--- src/rtl/one_wire_crc_engine_if.sv ---
// -----------------------------------------------------------------------------
// one_wire_crc_engine_if
//
// Bundles the command, serial-bit and result signals of the 1-Wire CRC
// engine.
//   master : the side issuing start/abort and shifting in bits (testbench,
//            bus controller)
//   slave  : the CRC engine itself
//
// Handshake: start, bit_valid and abort are single-cycle qualifiers sampled
// on the rising clk edge. There is no ready/backpressure. While busy=1 the
// engine absorbs bit_in on every cycle where bit_valid=1. done pulses for
// one cycle when the run completes. crc_ok is meaningful only while done=1.
// crc_out holds its value until the next start.
//
// Signals:
//   start     : load INIT and latch num_bits
//   num_bits  : serial bit count for the run (CNT_W bits)
//   bit_valid : qualifies bit_in
//   bit_in    : serial data, LSB-first
//   abort     : cancel the run in progress
//   busy      : engine is absorbing bits
//   done      : one-cycle completion pulse
//   crc_out   : raw register XOR XOROUT (CRC_W bits)
//   crc_ok    : residue check result
// -----------------------------------------------------------------------------
interface one_wire_crc_engine_if #(
    parameter int CRC_W = 8,
    parameter int CNT_W = 16
);
    logic             start;
    logic [CNT_W-1:0] num_bits;
    logic             bit_valid;
    logic             bit_in;
    logic             abort;
    logic             busy;
    logic             done;
    logic [CRC_W-1:0] crc_out;
    logic             crc_ok;

    modport master (
        output start, num_bits, bit_valid, bit_in, abort,
        input  busy, done, crc_out, crc_ok
    );

    modport slave (
        input  start, num_bits, bit_valid, bit_in, abort,
        output busy, done, crc_out, crc_ok
    );
endinterface

--- src/rtl/one_wire_crc_engine.sv ---
// -----------------------------------------------------------------------------
// one_wire_crc_engine
//
// Bit-serial reflected CRC engine for 1-Wire traffic (Dallas CRC-8 by
// default, 1-Wire CRC-16 with CRC_W=16 / POLY_R=16'hA001).
// The engine absorbs num_bits serial bits, LSB-first, through a right-shifting
// register.
//
// Ports:
//   clk       : clock, rising edge
//   rst_n     : asynchronous active-low reset
//   bus       : one_wire_crc_engine_if.slave (start/num_bits/bit_valid/
//               bit_in/abort in; busy/done/crc_out/crc_ok out)
//   dbg_state : current FSM state (0=IDLE, 1=RUN, 2=FINISH)
//
// Optional feature macro: ONE_WIRE_CRC_RESIDUE_CHECK_EN
//   Defined   : crc_ok = (raw register == RESIDUE) during done.
//   Undefined : crc_ok is tied to 0 and no comparator is built.
// -----------------------------------------------------------------------------
module one_wire_crc_engine #(
    parameter int               CRC_W   = 8,
    parameter logic [CRC_W-1:0] POLY_R  = 8'h8C,
    parameter logic [CRC_W-1:0] INIT    = '0,
    parameter logic [CRC_W-1:0] XOROUT  = '0,
    parameter logic [CRC_W-1:0] RESIDUE = '0,
    parameter int               CNT_W   = 16
) (
    input  logic                  clk,
    input  logic                  rst_n,
    one_wire_crc_engine_if.slave  bus,
    output logic [1:0]            dbg_state
);

    typedef enum logic [1:0] {
        S_IDLE   = 2'd0,
        S_RUN    = 2'd1,
        S_FINISH = 2'd2
    } state_t;

    state_t           state;
    logic [CRC_W-1:0] crc_reg;
    logic [CNT_W-1:0] cnt;
    logic             busy_q;
    logic             done_q;
    logic             crc_ok_q;

    // One LFSR step for the bit currently on bit_in.
    logic             fb;
    logic [CRC_W-1:0] next_reg;
    always_comb begin
        fb       = crc_reg[0] ^ bus.bit_in;
        next_reg = (crc_reg >> 1) ^ (fb ? POLY_R : '0);
    end

    // Residue result for the two ways a run can reach FINISH:
    // zero-length start (register is INIT) or absorbing the last bit.
    logic ok_on_init;
    logic ok_on_bit;
`ifdef ONE_WIRE_CRC_RESIDUE_CHECK_EN
    always_comb begin
        ok_on_init = (INIT == RESIDUE);
        ok_on_bit  = (next_reg == RESIDUE);
    end
`else
    // Constant 0. RESIDUE appears only so the parameter stays referenced;
    // the expression folds away.
    always_comb begin
        ok_on_init = 1'b0 & (^RESIDUE);
        ok_on_bit  = 1'b0;
    end
`endif

    localparam logic [CNT_W-1:0] CNT_ONE = {{(CNT_W-1){1'b0}}, 1'b1};

    always_ff @(posedge clk or negedge rst_n) begin
        if (!rst_n) begin
            state    <= S_IDLE;
            crc_reg  <= '0;
            cnt      <= '0;
            busy_q   <= 1'b0;
            done_q   <= 1'b0;
            crc_ok_q <= 1'b0;
        end else begin
            done_q   <= 1'b0;
            crc_ok_q <= 1'b0;
            // start restarts from any state and wins over abort. A FINISH
            // cycle pre-empted here has already shown done=1.
            if (bus.start) begin
                crc_reg <= INIT;
                cnt     <= bus.num_bits;
                if (bus.num_bits == '0) begin
                    state    <= S_FINISH;
                    busy_q   <= 1'b0;
                    done_q   <= 1'b1;
                    crc_ok_q <= ok_on_init;
                end else begin
                    state  <= S_RUN;
                    busy_q <= 1'b1;
                end
            end else begin
                case (state)
                    S_IDLE: begin
                        busy_q <= 1'b0;
                    end
                    S_RUN: begin
                        // abort beats bit_valid and leaves crc_reg untouched.
                        if (bus.abort) begin
                            state  <= S_IDLE;
                            busy_q <= 1'b0;
                        end else if (bus.bit_valid) begin
                            crc_reg <= next_reg;
                            // cnt is never 0 in RUN, so it cannot wrap here.
                            cnt     <= cnt - CNT_ONE;
                            if (cnt == CNT_ONE) begin
                                state    <= S_FINISH;
                                busy_q   <= 1'b0;
                                done_q   <= 1'b1;
                                crc_ok_q <= ok_on_bit;
                            end
                        end
                    end
                    S_FINISH: begin
                        state  <= S_IDLE;
                        busy_q <= 1'b0;
                    end
                    default: begin
                        state  <= S_IDLE;
                        busy_q <= 1'b0;
                    end
                endcase
            end
        end
    end

    assign bus.busy    = busy_q;
    assign bus.done    = done_q;
    assign bus.crc_ok  = crc_ok_q;
    assign bus.crc_out = crc_reg ^ XOROUT;
    assign dbg_state   = state;

endmodule

--- src/flat_wrapper.sv ---
// flat-port wrapper written by rule: the top's interface ports become plain ports
module one_wire_crc_engine_flat 
#(
    parameter int               CRC_W   = 8,
    parameter logic [CRC_W-1:0] POLY_R  = 8'h8C,
    parameter logic [CRC_W-1:0] INIT    = '0,
    parameter logic [CRC_W-1:0] XOROUT  = '0,
    parameter logic [CRC_W-1:0] RESIDUE = '0,
    parameter int               CNT_W   = 16
)
  (clk, rst_n, dbg_state, bus_start, bus_num_bits, bus_bit_valid, bus_bit_in, bus_abort, bus_busy, bus_done, bus_crc_out, bus_crc_ok);
  one_wire_crc_engine_if #(.CRC_W(CRC_W), .CNT_W(CNT_W)) bus_i ();
  input  logic clk;
  input  logic rst_n;
  output logic [1:0] dbg_state;
  input wire logic [$bits(bus_i.start)-1:0] bus_start;
  input wire logic [$bits(bus_i.num_bits)-1:0] bus_num_bits;
  input wire logic [$bits(bus_i.bit_valid)-1:0] bus_bit_valid;
  input wire logic [$bits(bus_i.bit_in)-1:0] bus_bit_in;
  input wire logic [$bits(bus_i.abort)-1:0] bus_abort;
  output wire logic [$bits(bus_i.busy)-1:0] bus_busy;
  output wire logic [$bits(bus_i.done)-1:0] bus_done;
  output wire logic [$bits(bus_i.crc_out)-1:0] bus_crc_out;
  output wire logic [$bits(bus_i.crc_ok)-1:0] bus_crc_ok;
  assign bus_i.start = bus_start;
  assign bus_i.num_bits = bus_num_bits;
  assign bus_i.bit_valid = bus_bit_valid;
  assign bus_i.bit_in = bus_bit_in;
  assign bus_i.abort = bus_abort;
  assign bus_busy = bus_i.busy;
  assign bus_done = bus_i.done;
  assign bus_crc_out = bus_i.crc_out;
  assign bus_crc_ok = bus_i.crc_ok;
  one_wire_crc_engine #(.CRC_W(CRC_W), .POLY_R(POLY_R), .INIT(INIT), .XOROUT(XOROUT), .RESIDUE(RESIDUE), .CNT_W(CNT_W)) u_core (.clk(clk), .rst_n(rst_n), .bus(bus_i), .dbg_state(dbg_state));
endmodule
--- config.mk ---
export PLATFORM = ihp-sg13g2
export DESIGN_NAME = one_wire_crc_engine_flat
export DESIGN_NICKNAME = d
export VERILOG_FILES = /design/src/rtl/one_wire_crc_engine_if.sv /design/src/rtl/one_wire_crc_engine.sv /design/src/flat_wrapper.sv
export SDC_FILE = /design/constraint.sdc
export NUM_CORES = 1
export LEC_CHECK = 0
export ABC_AREA = 1
export BUFFER_PORTS_ARGS = -buffer_cell sg13g2_buf_1
export CORE_MARGIN = 20
export CORE_UTILIZATION = 45
export DETAILED_ROUTE_END_ITERATION = 7
export GPL_TIMING_DRIVEN = 1
export PLACE_DENSITY = 0.68
export SYNTH_ARGS = -nofsm -noshare
export SYNTH_HDL_FRONTEND = slang
export SYNTH_SLANG_ARGS = --single-unit
--- constraint.sdc ---
create_clock -name clk -period 2.2 [get_ports clk]
set_input_delay 0.44 -clock clk [delete_from_list [all_inputs] [get_ports clk]]
set_output_delay 0.44 -clock clk [all_outputs]
set_load 0.03 [all_outputs]
==> impl_metrics.tcl, run 1 <==
set metrics [dict create \
    outcome "finished clean" \
    path_max_fanout 8 \
    synth_top_area_cell "dfrbpq_1" \
    post-route-drc-count 0 \
    hold_path.class "reg -> reg" \
    final_util 0.529 \
    start_kind "input pin" \
    ys_warn_count 1 \
    synth.avg_cell_area_um2 14.5 \
    hold_viol_final 0 \
    crit_chain "buf_1 -> buf_1 -> buf_1 -> nor2_2 -> buf_1 -> nand2_1 -> o21ai_1" \
    max-slew-margin-rel 0.875 \
    synth_most_common_cell "nand2_1" \
    fmaxAchievable_ghz 0.807 \
    die_w_um 119 \
    clk_latency_ns 0.19 \
    fin_crit_sh 0.564 \
    fin_tns_setup_ns 0 \
    cp_data_required_time_ns 2.25 \
    first_global_vias 1437 \
    wl_metal3_um 2470 \
    dr_total_vias 1367 \
    power_leakage_nw 184 \
    wire_per_inst_um 23.0 \
    drtAntennaViolNets 0 \
    endpoint_kind "flop" \
    dieArea_um2 14200 \
    fp.dieH_um 119 \
    dpl_cell_area_um2 3070 \
    syn_to_final_growth_pct 11.5 \
    wl_metal2_um 2900 \
    floorplan.initialDensity 0.474 \
    root_buffer "buf_4" \
    synth_top_area_share 0.486 \
    power.total_mw 1.04 \
    metal4WireLength_um 109 \
    synth_common_cells "nand2_1, dfrbpq_1, inv_1" \
    grt_overflow 0 \
    finalCriticalPeriod_ns 1.24 \
    ys_top_cells_by_area "dfrbpq_1, nand2_1, o21ai_1, inv_1, a21oi_1" \
    clock_path_buffers 2 \
    num_io_pins 35 \
    nFillCells 367 \
    viasPerCell 5.74 \
    rsz0062_at_grt "false" \
    grt_usage 0.0580 \
    grt_max_degree 9 \
    setup.worst_path.start "bus_start" \
    cts_tree "built" \
    setup-violations-final 0 \
    num_tap_cells 0 \
    layout_setup_ws_ns 0.960 \
    finish.net_count 262 \
    portBuffers 33 \
    rows 20 \
    syn_nets 217 \
    r2r-start "u_core.dbg_state[0]" \
    numClockSinks 28 \
    syn_inst 195 \
    syn_area_um2 2820 \
    core_area_um2 5950 \
    skew_ns 0.00191 \
    cts_buffers 5 \
    ir_worst_vdd_mv 2.35 \
    ys_ff_latch 28 \
    clkTransAtPathRegs_ns 0.05 \
    postCtsSetupBuffers 0 \
    drv_cap 0 \
    worstMarginPinSlew_ns 0.313 \
    drt_wl_total_um 5470 \
    synth_cell_types 27 \
    cp_slowest_stage_delay_ns 0.18 \
    cp_slowest_cell "buf_1" \
    grt_pass1_wl_um 9060 \
    synth_flop_cell "dfrbpq_1" \
    min-delay-start "u_core.cnt[13]" \
    drtPass1Iterations 4 \
    drv_slew 0 \
    place_hpwl_um 4470 \
    preCtsSetupSlack_ns 0.753 \
    drv_fanout 0 \
    crit_top_cell "buf_1" \
    worst-path-buf-inv 4 \
    cts_hold_buffers 0 \
    cp.arrival_ns 1.29 \
    place.gp.congestion 0.493 \
    seqCellArea_um2 1370 \
    path_class "in -> reg" \
    antenna_cells 0 \
    drive_gt1_frac 0.0756 \
    drt_iter0_markers 98 \
    grt_antenna_before_repair 0 \
    crit_family "buffers and inverters" \
    htreeDepth 2 \
    yosysSeqAreaShare 0.486 \
    cts.repair.resized 0 \
    multiInputGateArea_um2 1250 \
    p_per_area_nw_per_um2 330 \
    design_area_um2 3150 \
]
state kept, by name, indices dropped and copies added, names as in the netlist:
signal,flops
u_core.bus.busy,1
u_core.bus.crc_out,8
u_core.bus.done,1
u_core.cnt,16
u_core.dbg_state,2
power breakdown:
part	switching (mW)	total, mW	internal, mW
clock network	0.0975	0.182	0.0840
logic	0.0709	0.113	0.0421
registers	0.0204	0.744	0.723
metal layers:
layer	vias to the layer above	part of all wire	track usage
Metal1	743	-	-
Metal2	600	0.53	0.147
Metal5	-	0	0
Metal3	24	0.45	0.0919
Metal4	0	0.020	0
worst reg2reg max path, stage by stage (launching register included):
cell	delay (ns)
dfrbpq_1	0.20
inv_2	0.03
nor3_2	0.09
nand2_2	0.12
nor2_2	0.17
inv_4	0.09
buf_1	0.15
o21ai_1	0.14
path summary, 6_finish.rpt:
path / endpoint / slack (ns) / depth (start not counted)
max: u_core.bus.crc_out[7] / 0.96 / 7
min: u_core.cnt[13] / 0.30 / 2
max reg2reg: u_core.bus.crc_out[7] / 1.08 / 7
min reg2reg: u_core.cnt[13] / 0.30 / 2
max in group asynchronous: u_core.cnt[8] / 1.24 / 3
min in group asynchronous: u_core.cnt[12] / 0.54 / 1
cells by family (layout without fill, tap and decap cells):
group / Yosys count / in the layout / synth area share
AO/OA/AOI/OAI: 37 / 37 / 0.125
XOR/XNOR: 7 / 7 / 0.0360
buffers and inverters: 28 / 71 / 0.0688
flip-flops: 28 / 28 / 0.486
other: 1 / 1 / 0.00257
AND/OR/NAND/NOR: 94 / 94 / 0.282
cells in the final DEF (no fill, tap or decap):
cell type and count:
tielo 1, buf_1 44, nor3_1 2, and2_1 2, inv_1 20, a22oi_1 7, nor2_1 13, nor2_2 6
o21ai_1 18, dfrbpq_1 28, nand2_2 3, nor3_2 2, or2_1 1, nand2b_1 5, a21oi_1 11, nor2b_1 2
nand3_1 10, inv_2 1, nand2_1 42, xnor2_1 2, a21o_1 1, nor4_1 4, inv_4 1, nand4_1 2
buf_4 5, xor2_1 5
cell type report:
cell class,instances,area share
clock buffer,5,0.0231
tie,1,0.00231
sequential,28,0.436
timing repair buffer,44,0.101
inverter,22,0.0404
multi-input combinational,138,0.397
stage by stage:
step	instances	hold slack (ns)
2_1_floorplan	195	0.266
3_3_place_gp	233	0.281
3_5_place_dp	233	0.287
4_1_cts	238	0.301
5_1_grt	238	0.320
6_report	238	0.298
Power figures use the tool's default switching activity.
==> run 2, diff against run 1 <==
==> constraint.sdc (replaced) <==
create_clock -name clk -period 1.2 [get_ports clk]
set_input_delay 0.24 -clock clk [delete_from_list [all_inputs] [get_ports clk]]
set_output_delay 0.24 -clock clk [all_outputs]
set_load 0.03 [all_outputs]
==> impl_metrics.tcl, run 2 (synthesized netlist as in run 1, its figures left out) <==
set metrics [dict create \
    clock_path_buffers 2 \
    num_tap_cells 0 \
    largest_reg_flops 16 \
    min-delay-start "bus_num_bits[4]" \
    cts_hold_buffers 0 \
    clkTransAtPathRegs_ns 0.05 \
    mostFrequentLayoutCell "nand2_1" \
    wire_per_inst_um 22.1 \
    start_kind "flop" \
    drtAntennaViolNets 0 \
    antenna_cells 0 \
    hold_viol_final 0 \
    fmaxAchievable_ghz 0.940 \
    setup-violations-final 0 \
    r2r-start "u_core.dbg_state[0]" \
    grt_pass1_wl_um 8520 \
    grt_usage 0.0540 \
    setup.worst_path.start "u_core.dbg_state[0]" \
    drive_gt1_frac 0.0958 \
    dr_total_vias 1374 \
    viasPerCell 5.73 \
    multiInputGateArea_um2 1250 \
    fin_tns_setup_ns 0 \
    die_w_um 119 \
    drt_wl_total_um 5300 \
    place_hpwl_um 4290 \
    rsz0062_at_grt "false" \
    dieArea_um2 14200 \
    cts.repair.resized 0 \
    htreeDepth 2 \
    drv_slew 0 \
    final_cell_mix "nand2_1, buf_1, dfrbpq_1" \
    num_io_pins 35 \
    drt_iter0_markers 60 \
    first_global_vias 1392 \
    placed_cells 235 \
    rows 20 \
    outcome "finished clean" \
    worstMarginPinSlew_ns 0.236 \
    finish.net_count 264 \
    root_buffer "buf_4" \
    hold-worst-slack_ns 0.256 \
    postCtsSetupBuffers 0 \
    path_class "reg -> reg" \
    finalNonFillerCells 240 \
    place.gp.congestion 0.494 \
    cp_data_required_time_ns 1.28 \
    floorplan.initialDensity 0.474 \
    drv_cap 0 \
    fin_crit_sh 0.887 \
    drtPass1Iterations 5 \
    skew_ns 0.00538 \
    portBuffers 33 \
    path_max_fanout 7 \
    hold_path.class "in -> reg" \
    finalCriticalPeriod_ns 1.06 \
    cts_tree "built" \
    final_util 0.538 \
    regMostFlops "u_core.cnt" \
    grt_max_degree 9 \
    grt_overflow 0 \
    clk_latency_ns 0.20 \
    drv_fanout 0 \
    syn_to_final_growth_pct 13.4 \
    power_leakage_nw 183 \
    numClockSinks 28 \
    seqCellArea_um2 1370 \
    core_area_um2 5950 \
    fp.dieH_um 119 \
    p_per_area_nw_per_um2 599 \
    nFillCells 349 \
    endpoint_kind "flop" \
    grt_antenna_before_repair 0 \
    cp.arrival_ns 1.15 \
    cts_buffers 5 \
    post-route-drc-count 0 \
    max-slew-margin-rel 0.906 \
    ir_worst_vdd_mv 16.3 \
]
run 2: critical path, stage by stage, from the launching register on:
cell and delay [ns]:
dfrbpq_1 0.19, inv_2 0.03, nor3_2 0.10, nand2_2 0.11
inv_1 0.11, nor2_2 0.10, inv_1 0.14, nand2_1 0.08
nand2_1 0.04, nand2_1 0.05
run 2: routing by layer:
layer / up-vias / wire length [um] / track usage
Metal5: - / 0 / 0
Metal1: 748 / - / -
Metal3: 25 / 2300 / 0.0826
Metal2: 601 / 2890 / 0.141
Metal4: 0 / 111 / 0
run 2: path summary, 6_finish.rpt:
kind,endpoint,slack (ns),cells after the start
setup / recovery,u_core.cnt[14],0.14,9
setup reg to reg,u_core.cnt[14],0.14,9
min in group asynchronous,u_core.bus.crc_out[1],0.36,1
hold / removal,u_core.cnt[4],0.26,3
hold reg to reg,u_core.bus.busy,0.30,2
max in group asynchronous,u_core.bus.crc_out[5],0.56,2
run 2: where the power goes:
part	switching (mW)	internal, mW
Clock	0.184	0.154
Sequential	0.0380	1.33
Combinational	0.130	0.0845
run 2: area by class of cell:
| type | count | area share |
|---|---|---|
| flip-flops and latches | 28 | 0.429 |
| multi-input cells | 138 | 0.390 |
| repair buffers | 46 | 0.116 |
| inverters | 22 | 0.0397 |
| clock buffers | 5 | 0.0227 |
| tie cells | 1 | 0.00227 |
run 2: per-stage QoR:
stage	total power [mW]	instance area (um^2)	setup WS [ns]
floorplan	1.51	2820	0.216
global placement	1.59	3130	0.0282
detailed placement	1.59	3130	0.0158
CTS	1.92	3200	0.124
global route	1.98	3200	0.0294
finish	1.92	3200	0.136
==> run 3, diff against run 2 <==
--- a/config.mk
+++ b/config.mk
@@ -5,13 +5,12 @@
 export SDC_FILE = /design/constraint.sdc
 export NUM_CORES = 1
 export LEC_CHECK = 0
-export ABC_AREA = 1
 export BUFFER_PORTS_ARGS = -buffer_cell sg13g2_buf_1
 export CORE_MARGIN = 20
-export CORE_UTILIZATION = 45
+export CORE_UTILIZATION = 50
 export DETAILED_ROUTE_END_ITERATION = 7
 export GPL_TIMING_DRIVEN = 1
-export PLACE_DENSITY = 0.68
+export PLACE_DENSITY = 0.75
 export SYNTH_ARGS = -nofsm -noshare
 export SYNTH_HDL_FRONTEND = slang
 export SYNTH_SLANG_ARGS = --single-unit
==> impl_metrics.tcl, run 3 <==
set metrics [dict create \
    cp_data_required_time_ns 1.26 \
    rr_worst_depth 6 \
    portBuffers 33 \
    power.total_mw 1.90 \
    power_leakage_nw 123 \
    fin_crit_sh 0.928 \
    grt_pass1_wl_um 8640 \
    dr_total_vias 1371 \
    drv_slew 0 \
    synth_top_area_cell "dfrbpq_1" \
    ys_ff_latch 28 \
    largest_reg_flops 16 \
    fp.dieH_um 114 \
    synth.avg_cell_area_um2 16.0 \
    wl_metal3_um 2380 \
    grt_usage 0.0614 \
    drt_wl_total_um 5480 \
    synth_cell_types 27 \
    grt_antenna_before_repair 0 \
    finalNonFillerCells 230 \
    cts_buffers 5 \
    drv_fanout 0 \
    drtAntennaViolNets 0 \
    internal_power_mw 1.56 \
    ir_worst_vdd_mv 5.67 \
    switching_share 0.182 \
    holdPathStages 3 \
    root_buffer "buf_4" \
    hold_path.class "in -> reg" \
    numClockSinks 28 \
    min_to "u_core.cnt[3]" \
    floorplan.initialDensity 0.548 \
    path_class "reg -> reg" \
    cts_tree "built" \
    rsz0062_at_grt "false" \
    regMostFlops "u_core.cnt" \
    path_max_fanout 8 \
    max-slew-margin-rel 0.913 \
    r2r-start "u_core.dbg_state[0]" \
    seq_power_share 0.710 \
    dieArea_um2 13000 \
    htreeDepth 2 \
    ys_top_cells_by_area "dfrbpq_1, nand2_1, o21ai_1, xnor2_1, nor4_1" \
    ys_warn_count 1 \
    die_w_um 114 \
    min-delay-start "bus_num_bits[3]" \
    syn_nets 193 \
    synth_flop_cell "dfrbpq_1" \
    nFillCells 268 \
    synth_common_cells "nand2_1, dfrbpq_1, o21ai_1" \
    wire_per_inst_um 23.8 \
    worstMarginPinSlew_ns 0.218 \
    placed_cells 223 \
    outcome "finished clean" \
    drive_gt1_frac 0.0826 \
    multiInputGateArea_um2 1270 \
    skew_ns 0.00500 \
    endpoint_kind "flop" \
    grt_max_degree 9 \
    viasPerCell 5.96 \
    combPwrFrac 0.111 \
    rows 18 \
    hold_viol_final 0 \
    grt_overflow 0 \
    fmaxAchievable_ghz 0.898 \
    clock_path_buffers 2 \
    clk_latency_ns 0.20 \
    seqCellArea_um2 1370 \
    p_sw_uw 346 \
    syn_inst 171 \
    place.gp.congestion 0.514 \
    final_cell_mix "buf_1, nand2_1, dfrbpq_1" \
    start_kind "flop" \
    place_hpwl_um 4470 \
    metal4WireLength_um 183 \
    p_per_area_nw_per_um2 589 \
    clkPwrFrac 0.179 \
    num_tap_cells 0 \
    top_layer_used "Metal5" \
    syn_to_final_growth_pct 18.0 \
    finish.net_count 254 \
    first_global_vias 1428 \
    regToRegSetupSlack_ns 0.09 \
    synth_most_common_cell "nand2_1" \
    finalCriticalPeriod_ns 1.11 \
    num_io_pins 35 \
    setup-violations-final 0 \
    yosysSeqAreaShare 0.501 \
    core_area_um2 5000 \
    antenna_cells 0 \
    drtPass1Iterations 4 \
    cp.arrival_ns 1.17 \
    syn_area_um2 2740 \
    post-route-drc-count 0 \
    drt_iter0_markers 144 \
    worstReg2RegEnd "u_core.bus.crc_out[7]" \
    wl_metal2_um 2910 \
    synth_top_area_share 0.501 \
    mostFrequentLayoutCell "buf_1" \
    drv_cap 0 \
    clkTransAtPathRegs_ns 0.05 \
]
## run 3: cell types whose count changed after synthesis, sizes merged, moves of 4 or more
cell | previous run | this run
xnor2 | 2 | 10
inv | 22 | 6
nor4 | 4 | 11
nand3 | 10 | 6
nand4 | 2 | 6
a22oi | 7 | 2
nand2 | 45 | 30
nor2 | 19 | 6
## run 3: power groups by stage
stage	logic, mW	registers [mW]	clock network (mW)
2_1_floorplan	0.112	1.37	0
3_3_place_gp	0.199	1.36	0
3_5_place_dp	0.205	1.36	0
4_1_cts	0.206	1.35	0.351
5_1_grt	0.233	1.35	0.384
6_report	0.211	1.35	0.341
## run 3: timing repair
| item | in CTS | in global routing |
|---|---|---|
| resized for setup | 0 | 4 |
| setup buffers | 0 | 2 |
| hold buffers | 0 | 0 |
| setup endpoints to repair | 0 | 10 |
## run 3: worst max path at each step
stage,endpoint,from,cells after the start
finish,u_core.bus.crc_out[7],u_core.dbg_state[0],6
global route,u_core.cnt[13],u_core.dbg_state[0],6
CTS,u_core.cnt[13],u_core.cnt[9],5
detailed placement,u_core.bus.crc_out[7],bus_abort,7
global placement,u_core.bus.crc_out[7],bus_abort,7
floorplan,u_core.cnt[8],u_core.dbg_state[0],6
## run 3: area by class of cell
class	instances	share of cell area
sequential	28	0.425
multi-input combinational	127	0.394
tie	1	0.00225
timing repair buffer	63	0.146
clock buffer	5	0.0225
inverter	6	0.0101
## run 3: logic make-up after synthesis
logic type | after synthesis | synth area share
mux | 1 | 0.00663
buf+inv | 15 | 0.0418
xor+xnor | 13 | 0.0689
simple gates | 81 | 0.268
flops | 28 | 0.501
compound gates | 32 | 0.111
other cells | 1 | 0.00265
## run 3: worst max-delay path, stage by stage (launching register included)
cell      delay (ns)
dfrbpq_1        0.18
nor2b_1         0.17
and3_2          0.24
buf_1           0.11
buf_2           0.12
nor2_1          0.05
nor3_1          0.11
## run 3: per-stage QoR
step           TNS (ns)  setup WS (ns)  hold slack (ns)  utilization  area [um^2]
3_3_place_gp          0         0.0380            0.291        0.621         3100
3_5_place_dp   -0.00614       -0.00614            0.295        0.621         3100
4_1_cts               0        0.00701            0.208        0.636         3180
5_1_grt               0        0.00835            0.216        0.646         3230
6_report              0         0.0862            0.209        0.646         3230
2_1_floorplan         0         0.0727            0.294            -         2740
## run 3: routing by layer
metal | track usage | vias to the layer above
Metal1 | - | 735
Metal5 | 0 | -
Metal4 | 0 | 2
Metal3 | 0.0960 | 45
Metal2 | 0.157 | 589
